<file path="src/rtl/roc_frame_deser_pkg.sv">
// Shared constants and types for the ROC frame deserializer and its header detector.
package roc_frame_pkg;

  localparam int unsigned WORD_W_DEF    = 12;
  localparam int unsigned SYNC_W        = 12;
  localparam int unsigned MAX_WORDS_DEF = 64;

  localparam logic [SYNC_W-1:0] SYNC_DEF    = 12'b0111_1111_1100;
  localparam logic [11:0]       TRAILER_DEF = 12'b0111_1111_1110;

  typedef enum logic {
    HUNT,
    DATA
  } state_e;

endpackage

</file>
<file path="src/rtl/roc_frame_deser_if.sv">
// Word output channel of the frame deserializer towards the readout FIFO.
interface roc_frame_deser_if
  import roc_frame_pkg::*;
#(
  parameter int unsigned WORD_W = WORD_W_DEF
);

  logic [WORD_W-1:0] out_data;
  logic              out_valid;
  logic              out_ready;
  logic              out_first;
  logic              out_last;

  modport master (
    output out_data,
    output out_valid,
    output out_first,
    output out_last,
    input  out_ready
  );

  modport slave (
    input  out_data,
    input  out_valid,
    input  out_first,
    input  out_last,
    output out_ready
  );

endinterface

</file>
<file path="src/rtl/roc_frame_deser_sync_detect.sv">
// Serial header detector: sliding window over the bit stream, hit is combinational on the shifted value.
module roc_sync_detect
  import roc_frame_pkg::*;
#(
  parameter logic [SYNC_W-1:0] SYNC = SYNC_DEF
) (
  input  logic clk,
  input  logic res,
  input  logic din,
  input  logic bit_en,
  output logic sync_hit
);

  // Only the older bits are stored; the newest bit of the window is din itself.
  logic [SYNC_W-2:0] sr_q, sr_d;
  logic [SYNC_W-1:0] window;

  always_comb begin
    window   = {sr_q, din};
    sr_d     = sr_q;
    sync_hit = 1'b0;
    if (bit_en) begin
      sr_d     = window[SYNC_W-2:0];
      sync_hit = (window == SYNC);
    end
  end

  always_ff @(posedge clk) begin
    if (res) sr_q <= '0;
    else     sr_q <= sr_d;
  end

endmodule

</file>
<file path="src/rtl/roc_frame_deser.sv">
// ROC frame deserializer: hunts for the header, assembles words until trailer or length
// limit, and presents them through a one-entry valid/ready output register.
module roc_frame_deser
  import roc_frame_pkg::*;
#(
  parameter int unsigned       WORD_W    = WORD_W_DEF,
  parameter logic [SYNC_W-1:0] SYNC      = SYNC_DEF,
  parameter logic [WORD_W-1:0] TRAILER   = WORD_W'(TRAILER_DEF),
  parameter int unsigned       MAX_WORDS = MAX_WORDS_DEF
) (
  input  logic                     clk,
  input  logic                     res,
  input  logic                     din,
  input  logic                     bit_en,
  roc_frame_deser_if.master        out_if,
  output logic                     frame_err,
  output logic                     ovf
);

  localparam int unsigned BCNT_W = $clog2(WORD_W);
  localparam int unsigned WCNT_W = $clog2(MAX_WORDS + 1);

  state_e              state_q, state_d;
  logic [WORD_W-2:0]   wsr_q, wsr_d;
  logic [BCNT_W-1:0]   bcnt_q, bcnt_d;
  logic [WCNT_W-1:0]   wcnt_q, wcnt_d;
  logic                first_q, first_d;
  logic [WORD_W-1:0]   out_data_q, out_data_d;
  logic                out_valid_q, out_valid_d;
  logic                out_first_q, out_first_d;
  logic                out_last_q, out_last_d;
  logic                frame_err_q, frame_err_d;
  logic                ovf_q, ovf_d;

  logic                sync_hit;
  logic [WORD_W-1:0]   word;
  logic [WCNT_W-1:0]   wcnt_inc;
  logic                at_limit;
  logic                is_trailer;
  logic                can_load;

  roc_sync_detect #(
    .SYNC(SYNC)
  ) u_sync (
    .clk     (clk),
    .res     (res),
    .din     (din),
    .bit_en  (bit_en),
    .sync_hit(sync_hit)
  );

  always_comb begin
    state_d     = state_q;
    wsr_d       = wsr_q;
    bcnt_d      = bcnt_q;
    wcnt_d      = wcnt_q;
    first_d     = first_q;
    out_data_d  = out_data_q;
    out_valid_d = out_valid_q && !out_if.out_ready;
    out_first_d = out_first_q;
    out_last_d  = out_last_q;
    frame_err_d = 1'b0;
    ovf_d       = 1'b0;

    word       = {wsr_q, din};
    wcnt_inc   = wcnt_q + 1'b1;
    at_limit   = (wcnt_inc == WCNT_W'(MAX_WORDS));
    is_trailer = (word == TRAILER);
    // A slot frees up in the same cycle the held word is taken, so loads never bubble.
    can_load   = !out_valid_q || out_if.out_ready;

    case (state_q)
      HUNT: begin
        bcnt_d  = '0;
        wcnt_d  = '0;
        first_d = 1'b1;
        if (sync_hit) state_d = DATA;
      end
      DATA: begin
        if (bit_en) begin
          wsr_d = word[WORD_W-2:0];
          if (bcnt_q == BCNT_W'(WORD_W - 1)) begin
            bcnt_d = '0;
            wcnt_d = wcnt_inc;
            if (can_load) begin
              out_data_d  = word;
              out_valid_d = 1'b1;
              out_first_d = first_q;
              out_last_d  = is_trailer || at_limit;
              first_d     = 1'b0;
              frame_err_d = at_limit && !is_trailer;
              if (is_trailer || at_limit) state_d = HUNT;
            end else begin
              ovf_d   = 1'b1;
              state_d = HUNT;
            end
          end else begin
            bcnt_d = bcnt_q + 1'b1;
          end
        end
      end
      default: state_d = HUNT;
    endcase
  end

  always_ff @(posedge clk) begin
    if (res) begin
      state_q     <= HUNT;
      wsr_q       <= '0;
      bcnt_q      <= '0;
      wcnt_q      <= '0;
      first_q     <= 1'b0;
      out_data_q  <= '0;
      out_valid_q <= 1'b0;
      out_first_q <= 1'b0;
      out_last_q  <= 1'b0;
      frame_err_q <= 1'b0;
      ovf_q       <= 1'b0;
    end else begin
      state_q     <= state_d;
      wsr_q       <= wsr_d;
      bcnt_q      <= bcnt_d;
      wcnt_q      <= wcnt_d;
      first_q     <= first_d;
      out_data_q  <= out_data_d;
      out_valid_q <= out_valid_d;
      out_first_q <= out_first_d;
      out_last_q  <= out_last_d;
      frame_err_q <= frame_err_d;
      ovf_q       <= ovf_d;
    end
  end

  assign out_if.out_data  = out_data_q;
  assign out_if.out_valid = out_valid_q;
  assign out_if.out_first = out_first_q;
  assign out_if.out_last  = out_last_q;
  assign frame_err        = frame_err_q;
  assign ovf              = ovf_q;

endmodule
</file>
<file path="src/flat_wrapper.sv">
// flat-port wrapper written by rule: the top's interface ports become plain ports
module roc_frame_deser_flat import roc_frame_pkg::*;
#(
  parameter int unsigned       WORD_W    = WORD_W_DEF,
  parameter logic [SYNC_W-1:0] SYNC      = SYNC_DEF,
  parameter logic [WORD_W-1:0] TRAILER   = WORD_W'(TRAILER_DEF),
  parameter int unsigned       MAX_WORDS = MAX_WORDS_DEF
)
  (clk, res, din, bit_en, frame_err, ovf, out_if_out_data, out_if_out_valid, out_if_out_first, out_if_out_last, out_if_out_ready);
  roc_frame_deser_if #(.WORD_W(WORD_W)) out_if_i ();
  input  logic clk;
  input  logic res;
  input  logic din;
  input  logic bit_en;
  output logic frame_err;
  output logic ovf;
  output wire logic [$bits(out_if_i.out_data)-1:0] out_if_out_data;
  output wire logic [$bits(out_if_i.out_valid)-1:0] out_if_out_valid;
  output wire logic [$bits(out_if_i.out_first)-1:0] out_if_out_first;
  output wire logic [$bits(out_if_i.out_last)-1:0] out_if_out_last;
  input wire logic [$bits(out_if_i.out_ready)-1:0] out_if_out_ready;
  assign out_if_out_data = out_if_i.out_data;
  assign out_if_out_valid = out_if_i.out_valid;
  assign out_if_out_first = out_if_i.out_first;
  assign out_if_out_last = out_if_i.out_last;
  assign out_if_i.out_ready = out_if_out_ready;
  roc_frame_deser #(.WORD_W(WORD_W), .SYNC(SYNC), .TRAILER(TRAILER), .MAX_WORDS(MAX_WORDS)) u_core (.clk(clk), .res(res), .din(din), .bit_en(bit_en), .out_if(out_if_i), .frame_err(frame_err), .ovf(ovf));
endmodule
</file>
<file path="config.mk">
export PLATFORM = asap7
export DESIGN_NAME = roc_frame_deser_flat
export DESIGN_NICKNAME = d
export VERILOG_FILES = /design/src/rtl/roc_frame_deser_pkg.sv /design/src/rtl/roc_frame_deser_if.sv /design/src/rtl/roc_frame_deser_sync_detect.sv /design/src/rtl/roc_frame_deser.sv /design/src/flat_wrapper.sv
export SDC_FILE = /design/constraint.sdc
export NUM_CORES = 1
export LEC_CHECK = 0
export ABC_AREA = 1
export BUFFER_PORTS_ARGS = -buffer_cell BUFx2_ASAP7_75t_R
export CORE_UTILIZATION = 55
export CORNER = WC
export DETAILED_ROUTE_END_ITERATION = 10
export PLACE_DENSITY = 0.76
export SLEW_MARGIN = 20
export SYNTH_ARGS = -nofsm -noshare
export SYNTH_HDL_FRONTEND = slang
export SYNTH_SLANG_ARGS = --single-unit
</file>
<file path="constraint.sdc">
# times in ps, capacitances in fF
create_clock -name clk -period 440 [get_ports clk]
set_clock_uncertainty 10 [all_clocks]
set_input_delay 22 -clock clk [delete_from_list [all_inputs] [get_ports clk]]
set_output_delay 22 -clock clk [all_outputs]
set_load 1 [all_outputs]
</file>
==> metrics.txt, run 1 <==
Seq/Total Area, Yosys=41.0%; xor/xnor cell area share of the yosys netlist=0.867%; DIE HEIGHT=10.2 um; DP HPWL=383 um; adder-cell share of the synthesized area=0%; via count=2244; CTS buffer count=5; Top FF cell, synth=DFFHQNx1; Syn Inst Count=293; GR peak layer=M2; NetSw=0.0415 mW; count of cell types in the netlist=27; Max-cap violations=0; Period minus WS final=408 ps; grt M4 use=2.16%; RSZ-0062 raised after global routing=false; Fillers=370; largest net degree at the start of global routing=32; crit-path max FO=14; clk slew on worst S/H paths=73 ps; die footprint=104 sq um; Clock power frac=29.1%; endpoints failing setup=0; Worst Setup End Kind=flip-flop; Antenna Cells=0; Cell Int Power=0.132 mW; setup bufs post-CTS=0; largest family of logic cells by synthesized area=simple AND/OR/NAND/NOR gates; fin crit share=92.8%; cells taking the most area after synthesis=DFFHQNx1, AOI21x1, NAND2x1; M3 Usage GRT=14.5%; final instance area=40.7 sq um; wirelength, routed=530 um; Placeable Area=66.0 sq um; Pleak=483 nW; most frequent cells after synthesis=DFFHQNx1, INVx1, NAND2x1; CTS Sinks=52; synth warn=1; H-tree depth=2; dpl cell area=39.6 sq um; drt wl/cell=1.39 um; layout cell share with drive strength beyond 1=27.6%; worst min-delay path class=input pin to flip-flop; ys async rst share=0%; syn nets=298; Routed Antenna Nets=0; critical path data required time=497 ps; Overall Global Routing Usage=6.89%; max-slew violations=0; GPL Wtd Cong=0.530; register share of total power=64.8%; die span in x=10.2 um; Worst-Skew Late Latency=87 ps; hold_ws=9.30 ps; Area Growth Syn to Fin=9.97%; flop and latch count out of synthesis=52; drt drc=0; Site Rows=30; CTS tree=done; DR pass1 iterations=2; Initial Util=56.0%; Final TNS setup=0 ps; Netlist Area Pre-Place=37.0 sq um; cells resized by post-CTS repair=0; first-pass GRT wire length=911 um; I/O Pins=22; reg2reg setup slack=32 ps; Simple-Gate Fraction of Synth Area=24.8%; routing usage on M2=14.5%; combinational power share=6.2%; post-synthesis compound-gate area fraction=24.3%; Util after Layout=61.6%; Final Hold Vio Count=0; Non-Filler Instances=382; total gr overflow=0; vias in the first global route=2161; Pwr per Cell Area=4280 nW/um^2; clk root buf=BUFx2; crit start category=flip-flop; Max Clk Rate=2450 MHz; outcome=finished, final reports clean; drt via density=5.87; data arrival time of the worst path=465 ps; Avg Cell Area, Syn=0.126 sq um; Synth top area share=41.0%; Layout Nets=326; slew margin rel.=31.2%; VDD IR max=0.00152 V; Sw Share=23.8%; port bufs=21; most frequent cell after synthesis=DFFHQNx1; Worst-Margin Slew=220 ps; post-synth top area cell=DFFHQNx1; DRT iter0 DRCs=24; crit path kind=flip-flop to flip-flop; Max Root-Sink Buffers=2; placed cell count=368
## cell families after synthesis
family / count (synthesis)
xor gates and xnor gates: 2
and+or+nand+nor: 96
AOI/OAI and AO/OA: 83
DFF: 52
buffers and inverters: 60
## worst paths after layout
path,startpoint,to,depth (start not counted)
max,u_core.bcnt_q[0],u_core.out_if.out_last,6
min,din,u_core.wsr_q[0],4
max reg2reg,u_core.bcnt_q[0],u_core.out_if.out_last,6
min reg2reg,u_core.u_sync.sr_q[1],u_core.u_sync.sr_q[2],1
## placed cells by master (no fill, tap or decap)
master | Yosys | final
OR2x2 | 4 | 4
OA211x2 | 1 | 1
INVx1 | 45 | 45
NAND3x1 | 3 | 3
NAND3x2 | 1 | 1
BUFx4f | 0 | 2
XOR2x2 | 2 | 2
AOI211x1 | 1 | 1
NOR2x1 | 26 | 26
OAI21x1 | 5 | 5
OAI22x1 | 1 | 1
INVx4 | 1 | 1
OA21x2 | 28 | 28
NOR2x2 | 2 | 2
AND3x1 | 3 | 3
AND2x2 | 4 | 4
INVx3 | 1 | 2
DFFHQNx1 | 52 | 52
NAND2x1 | 45 | 45
BUFx3 | 1 | 1
AOI21x1 | 34 | 34
BUFx2 | 10 | 38
NOR3x1 | 1 | 1
AO21x1 | 13 | 13
OR3x1 | 4 | 4
NAND2x2 | 3 | 3
## cell type report
cell class	count	area (sq um)	area share, %
inverter	47	2.13	5.23
tap	60	1.75	4.30
timing repair buffer	34	2.49	6.13
clock buffer	7	0.598	1.47
clock inverter	1	0.0729	0.179
multi-input combinational	181	18.5	45.4
sequential	52	15.2	37.3
## metal layers
metal / routed length (um) / vias up
M2: 216 / 1194
M1: - / 971
M6: 0 / 0
M7: 0 / -
M4: 28 / 17
M3: 266 / 62
M5: 18 / 0
## worst max-delay path, cell delays in order (launching register included)
cell      delay [ps]
DFFHQNx1         117
NOR2x2            44
NAND3x2           45
NOR2x2            32
NAND2x2           72
NOR2x1            45
NOR2x1            20
## power groups by stage
stage | clock [mW] | sequential (mW) | combinational, mW
floorplan | 0 | 0.117 | 0.00872
global placement | 0 | 0.117 | 0.00995
detailed placement | 0 | 0.117 | 0.0101
CTS | 0.0516 | 0.113 | 0.0108
global route | 0.0542 | 0.113 | 0.0113
finish | 0.0506 | 0.113 | 0.0107
## sequential cells by signal, indices dropped and copies added, names as in the netlist
signal	cells
u_core.wcnt_q	7
u_core.frame_err	1
u_core.out_if.out_last	1
u_core.u_sync.sr_q	11
u_core.bcnt_q	4
u_core.ovf	1
u_core.wsr_q	11
u_core.out_if.out_valid	1
u_core.out_if.out_data	12
u_core.out_if.out_first	1
u_core.first_q	1
u_core.state_q	1
## per-stage QoR
stage | setup WS [ps] | power [mW]
finish | 31.7 | 0.174
CTS | 28.7 | 0.175
global placement | 48.4 | 0.127
floorplan | 62.7 | 0.126
global route | 15.0 | 0.178
detailed placement | 40.4 | 0.127
## what timing repair did
action,in CTS,in global routing
hold endpoints to repair,7,0
endpoints found under the setup margin,0,0
hold buffers,6,0
Power figures use the tool's default switching activity.
==> run 2, diff against run 1 <==
--- a/config.mk
+++ b/config.mk
@@ -11,7 +11,10 @@
 export CORNER = WC
 export DETAILED_ROUTE_END_ITERATION = 10
 export PLACE_DENSITY = 0.76
+export REMOVE_ABC_BUFFERS = 1
 export SLEW_MARGIN = 20
 export SYNTH_ARGS = -nofsm -noshare
 export SYNTH_HDL_FRONTEND = slang
+export SYNTH_HIERARCHICAL = 1
+export SYNTH_MINIMUM_KEEP_SIZE = 0
 export SYNTH_SLANG_ARGS = --single-unit
==> run 2 against run 1 <==
Die area is 2.1% higher. Fmax is 4.1% higher. Critical endpoint is now u_core/out_if.out_data[0]. Clock-buffer cell count stayed put. Critical path type unchanged. Largest cell class unchanged.
==> metrics.txt, run 2 <==
Seq/Total Area, Yosys=39.9%; slew margin rel.=44.0%; port bufs=21; CTS tree=done; Worst-Skew Late Latency=89 ps; Final Hold Vio Count=0; DRT iter0 DRCs=17; Util after Layout=62.7%; clk slew on worst S/H paths=70 ps; Max Clk Rate=2550 MHz; vias in the first global route=2209; first-pass GRT wire length=933 um; DR pass1 iterations=2; synth warn=34; register share of total power=59.5%; most frequent cells after synthesis=DFFHQNx1, INVx1, AOI21x1; DIE HEIGHT=10.3 um; Pleak=498 nW; total gr overflow=0; setup ws final=47.8 ps; Worst-Margin Slew=179 ps; RSZ-0062 raised after global routing=false; commonest non-fill, non-tap cell in the layout=DFFHQNx1; endpoints failing setup=0; cells taking the most area after synthesis=DFFHQNx1, AOI21x1, OA21x2; layout cell share with drive strength beyond 1=27.7%; Max Root-Sink Buffers=2; wirelength, routed=533 um; critical path data required time=496 ps; Sw Share=22.5%; VDD IR max=0.00221 V; M2 wire length=234 um; Cell Int Power=0.146 mW; max FFs per register=12; max-slew violations=0; most frequent cell after synthesis=DFFHQNx1; via count=2310; largest net degree at the start of global routing=24; Routed Antenna Nets=0; outcome=finished, final reports clean; die span in x=10.3 um; combinational power share=5.9%; I/O Pins=22; post-synth top area cell=DFFHQNx1; Pwr per Cell Area=4510 nW/um^2; Syn Inst Count=297; Netlist Area Pre-Place=38.0 sq um; NetSw=0.0426 mW; Site Rows=30; clk root buf=BUFx2; Worst Setup End Kind=flip-flop; wire length on M3=258 um; Overall Global Routing Usage=6.52%; die footprint=106 sq um; drt via density=5.95; Initial Util=56.8%; Area Growth Syn to Fin=10.4%; Antenna Cells=0; worst min-delay path class=input pin to flip-flop; Synth top area share=39.9%; data arrival time of the worst path=449 ps; Period minus WS final=392 ps; drt drc=0; crit path kind=flip-flop to flip-flop; setup bufs post-CTS=0; DP Worst Slack=62.9 ps; Avg Cell Area, Syn=0.128 sq um; flop and latch count out of synthesis=52; count of cell types in the netlist=26; H-tree depth=2; crit-path max FO=14; Top FF cell, synth=DFFHQNx1; fin crit share=89.1%; CTS buffer count=5; CTS Sinks=52; Max-cap violations=0; Placeable Area=66.9 sq um; DR WL M4=25 um; drt wl/cell=1.37 um; GPL Wtd Cong=0.510; Clock power frac=34.5%; ys async rst share=0%; crit start category=flip-flop; most frequent cells in the layout=DFFHQNx1, INVx1, BUFx2; DP HPWL=391 um; Layout Nets=332; Pwr Total=0.189 mW
## run 2: changes by cell type after synthesis, moves of 3 or more
cell | previous run | this run
NOR3x1 | 1 | 4
OAI21x1 | 5 | 19
OA21x2 | 28 | 31
AO21x1 | 13 | 10
AND3x1 | 3 | 6
BUFx2 | 10 | 7
NAND2x1 | 45 | 29
INVx1 | 45 | 51
## run 2: kinds of logic (layout without fill, tap and decap cells)
| family | after synthesis | after routing | synth area share (%) |
|---|---|---|---|
| compound gates | 95 | 95 | 27.4 |
| flops | 52 | 52 | 39.9 |
| simple gates | 82 | 82 | 21.8 |
| xor+xnor | 1 | 1 | 0.422 |
| buf+inv | 67 | 98 | 10.6 |
## run 2: cell type report
type / instances / area [sq um]
repair buffers: 35 / 2.68
inverters: 55 / 2.54
clock buffers: 7 / 0.875
well taps: 60 / 1.75
flip-flops and latches: 52 / 15.2
clock inverters: 1 / 0.102
multi-input cells: 178 / 18.8
fillers: 348 / 25.0
## run 2: final timing paths
| kind | start | to | slack [ps] | depth (start not counted) |
|---|---|---|---|---|
| max | u_core/bcnt_q[0] | u_core/out_if.out_data[0] | 48 | 6 |
| min | bit_en | u_core/bcnt_q[2] | 12 | 5 |
| max reg2reg | u_core/bcnt_q[0] | u_core/out_if.out_data[0] | 48 | 6 |
| min reg2reg | u_core/u_sync/sr_q[3] | u_core/u_sync/sr_q[4] | 65 | 1 |
## run 2: stage by stage
step | TNS (ps) | instance area, sq um | cells | hold slack, ps
after global routing | 0 | 41.9 | 388 | 7.24
after floorplan | -12.8 | 36.5 | 285 | 3.32
after detailed placement | 0 | 40.3 | 371 | 63.3
final | 0 | 41.9 | 388 | 12.3
after CTS | 0 | 41.9 | 387 | 2.30
after global placement | 0 | 40.3 | 371 | 62.7
## run 2: critical path: stages, from the launching register on
cell and delay (ps):
DFFHQNx1 117, NOR2x2 46, NAND3x2 52, NOR2x2 54
INVx6 41, OAI21x1 23, AOI21x1 21
## run 2: metal layers
| metal | vias to the layer above | share of wire, % | GRT usage, % |
|---|---|---|---|
| M1 | 996 | - | - |
| M2 | 1232 | 44 | 14.7 |
| M3 | 68 | 48 | 12.8 |
| M4 | 14 | 4.7 | 2.06 |
| M5 | 0 | 2.6 | 2.18 |
| M6 | 0 | 0 | 0 |
| M7 | - | 0 | 0 |
## run 2: power groups by stage
stage	registers (mW)	clock network (mW)	logic [mW]
6_report	0.113	0.0653	0.0112
5_1_grt	0.113	0.0694	0.0118
4_1_cts	0.113	0.0665	0.0111
3_5_place_dp	0.117	0	0.0101
3_3_place_gp	0.117	0	0.0100
2_1_floorplan	0.117	0	0.00638
## run 2: what timing repair did
| action | 4_1_cts | 5_1_grt |
|---|---|---|
| hold buffers | 8 | 1 |
| hold endpoints to repair | 15 | 1 |
| resized for setup | 0 | 0 |
==> run 3, diff against run 2 <==
--- a/config.mk
+++ b/config.mk
@@ -5,7 +5,6 @@
 export SDC_FILE = /design/constraint.sdc
 export NUM_CORES = 1
 export LEC_CHECK = 0
-export ABC_AREA = 1
 export BUFFER_PORTS_ARGS = -buffer_cell BUFx2_ASAP7_75t_R
 export CORE_UTILIZATION = 55
 export CORNER = WC
==> run 3 against run 2 <==
Combinational power down 21%. Sequential cell count did not move. First-iteration DRC count increased to 3.3 times the previous value. Largest cell class is now sequential cells.
==> metrics.txt, run 3 <==
first-pass GRT wire length=865 um; most frequent cells in the layout=DFFHQNx1, INVx1, BUFx2; die span in x=9.99 um; I/O Pins=22; Pleak=447 nW; crit-path max FO=5; Overall Global Routing Usage=6.61%; M2 wire length=211 um; Non-Filler Instances=330; Synth top area share=43.2%; flop and latch count out of synthesis=52; cells taking the most area after synthesis=DFFHQNx1, OA211x2, AOI211x1; CTS buffer count=5; DR pass1 iterations=4; DIE HEIGHT=9.99 um; critical path data required time=492 ps; dpl cell area=35.7 sq um; clk slew on worst S/H paths=66 ps; largest net degree at the start of global routing=19; final instance area=36.9 sq um; DR WL M4=37 um; drt wl/cell=1.53 um; Util after Layout=59.4%; CTS tree=done; slew margin rel.=52.3%; wire length on M3=241 um; Max Clk Rate=2560 MHz; Netlist Area Pre-Place=35.1 sq um; endpoints failing setup=0; Routed Antenna Nets=0; Initial Util=56.5%; max FFs per register=12; hold depth=5; setup ws final=49.3 ps; Max-cap violations=0; Pwr per Cell Area=4570 nW/um^2; commonest non-fill, non-tap cell in the layout=DFFHQNx1; data arrival time of the worst path=443 ps; clk root buf=BUFx2; Top FF cell, synth=DFFHQNx1; port bufs=21; Antenna Cells=0; most frequent cells after synthesis=DFFHQNx1, INVx1, BUFx2; outcome=finished, final reports clean; DRT iter0 DRCs=56; crit start category=flip-flop; count of cell types in the netlist=33; layout cell share with drive strength beyond 1=32.0%; synth warn=34; CTS Sinks=52; GPL Wtd Cong=0.528; post-synth top area cell=DFFHQNx1; fin crit share=88.8%; Worst-Skew Late Latency=84 ps; drt via density=6.42; Final Hold Vio Count=0; RSZ-0062 raised after global routing=false; drt drc=0; H-tree depth=2; Max Root-Sink Buffers=2; vias in the first global route=2018; Seq/Total Area, Yosys=43.2%; Period minus WS final=391 ps; Layout Nets=276; via count=2120; worst min-delay path class=input pin to flip-flop; Worst-Margin Slew=153 ps; Area Growth Syn to Fin=5.14%; die footprint=99.8 sq um; Syn Inst Count=267; DP HPWL=360 um; most frequent cell after synthesis=DFFHQNx1; DR top layer=M5; Final TNS setup=0 ps; Site Rows=29; VDD IR max=0.00133 V; placed cell count=314; Avg Cell Area, Syn=0.132 sq um; Placeable Area=62.2 sq um; setup bufs post-CTS=0; Reg2Reg Depth=4; total gr overflow=0; max-slew violations=0; DP Worst Slack=64.4 ps; ys async rst share=0%; Fillers=352; wirelength, routed=505 um; Worst Setup End Kind=flip-flop; crit path kind=flip-flop to flip-flop
==> run 3: cell count changes in the layout (fill, tap and decap cells not counted), moves of 12 or more <==
cell,delta
NOR2x1,-22
AOI211x1,+13
OA21x2,-26
AOI21x1,-31
OAI21x1,-14
AND3x1,+12
OA211x2,+23
==> run 3: critical path, stage by stage, from the launching register on <==
cell and delay, ps:
DFFHQNx1 112, OR3x1 71, OR5x1 98, INVx2 18, AND5x2 59
==> run 3: logic make-up after synthesis <==
logic type / count (synthesis) / synth area share (%)
compound gates: 54 / 20.1
xor+xnor: 1 / 0.456
buf+inv: 84 / 14.6
flops: 52 / 43.2
simple gates: 76 / 21.7
==> run 3: worst paths after layout <==
check	from	endpoint	slack, ps
worst max-delay path	u_core/wcnt_q[1]	u_core/frame_err	49
worst min-delay path	out_if_out_ready	u_core/out_if.out_valid	7
worst max register to register	u_core/wcnt_q[1]	u_core/frame_err	49
worst min register to register	u_core/out_if.out_data[9]	u_core/out_if.out_data[9]	73
==> run 3: layout make-up <==
| type | count | area [sq um] | area share [%] |
|---|---|---|---|
| sequential | 52 | 15.2 | 41.0 |
| inverter | 47 | 2.14 | 5.80 |
| multi-input combinational | 131 | 14.8 | 40.2 |
| clock buffer | 8 | 0.627 | 1.70 |
| tap | 58 | 1.69 | 4.58 |
| timing repair buffer | 34 | 2.48 | 6.71 |
==> run 3: report_power, final <==
group | total [mW] | internal (mW) | switching (mW)
Clock | 0.0475 | 0.0158 | 0.0317
Combinational | 0.00880 | 0.00382 | 0.00468
Sequential | 0.112 | 0.111 | 0.00122
Total | 0.169 | 0.131 | 0.0377
==> run 3: what timing repair did <==
| item | in CTS | in global routing |
|---|---|---|
| hold endpoints to repair | 7 | 2 |
| hold buffers | 7 | 1 |
| resized for setup | 0 | 0 |
==> run 3: stage by stage <==
step,power (mW),hold WS [ps]
after floorplan,0.122,5.00
after global routing,0.173,5.46
final,0.169,6.84
after CTS,0.170,1.14
after detailed placement,0.125,54.6
after global placement,0.125,56.8
==> run 3: per-layer routing <==
layer | vias up | GRT usage, %
M7 | - | 0
M2 | 1123 | 14.8
M1 | 884 | -
M4 | 16 | 2.26
M3 | 97 | 12.9
M5 | 0 | 2.19
M6 | 0 | 0
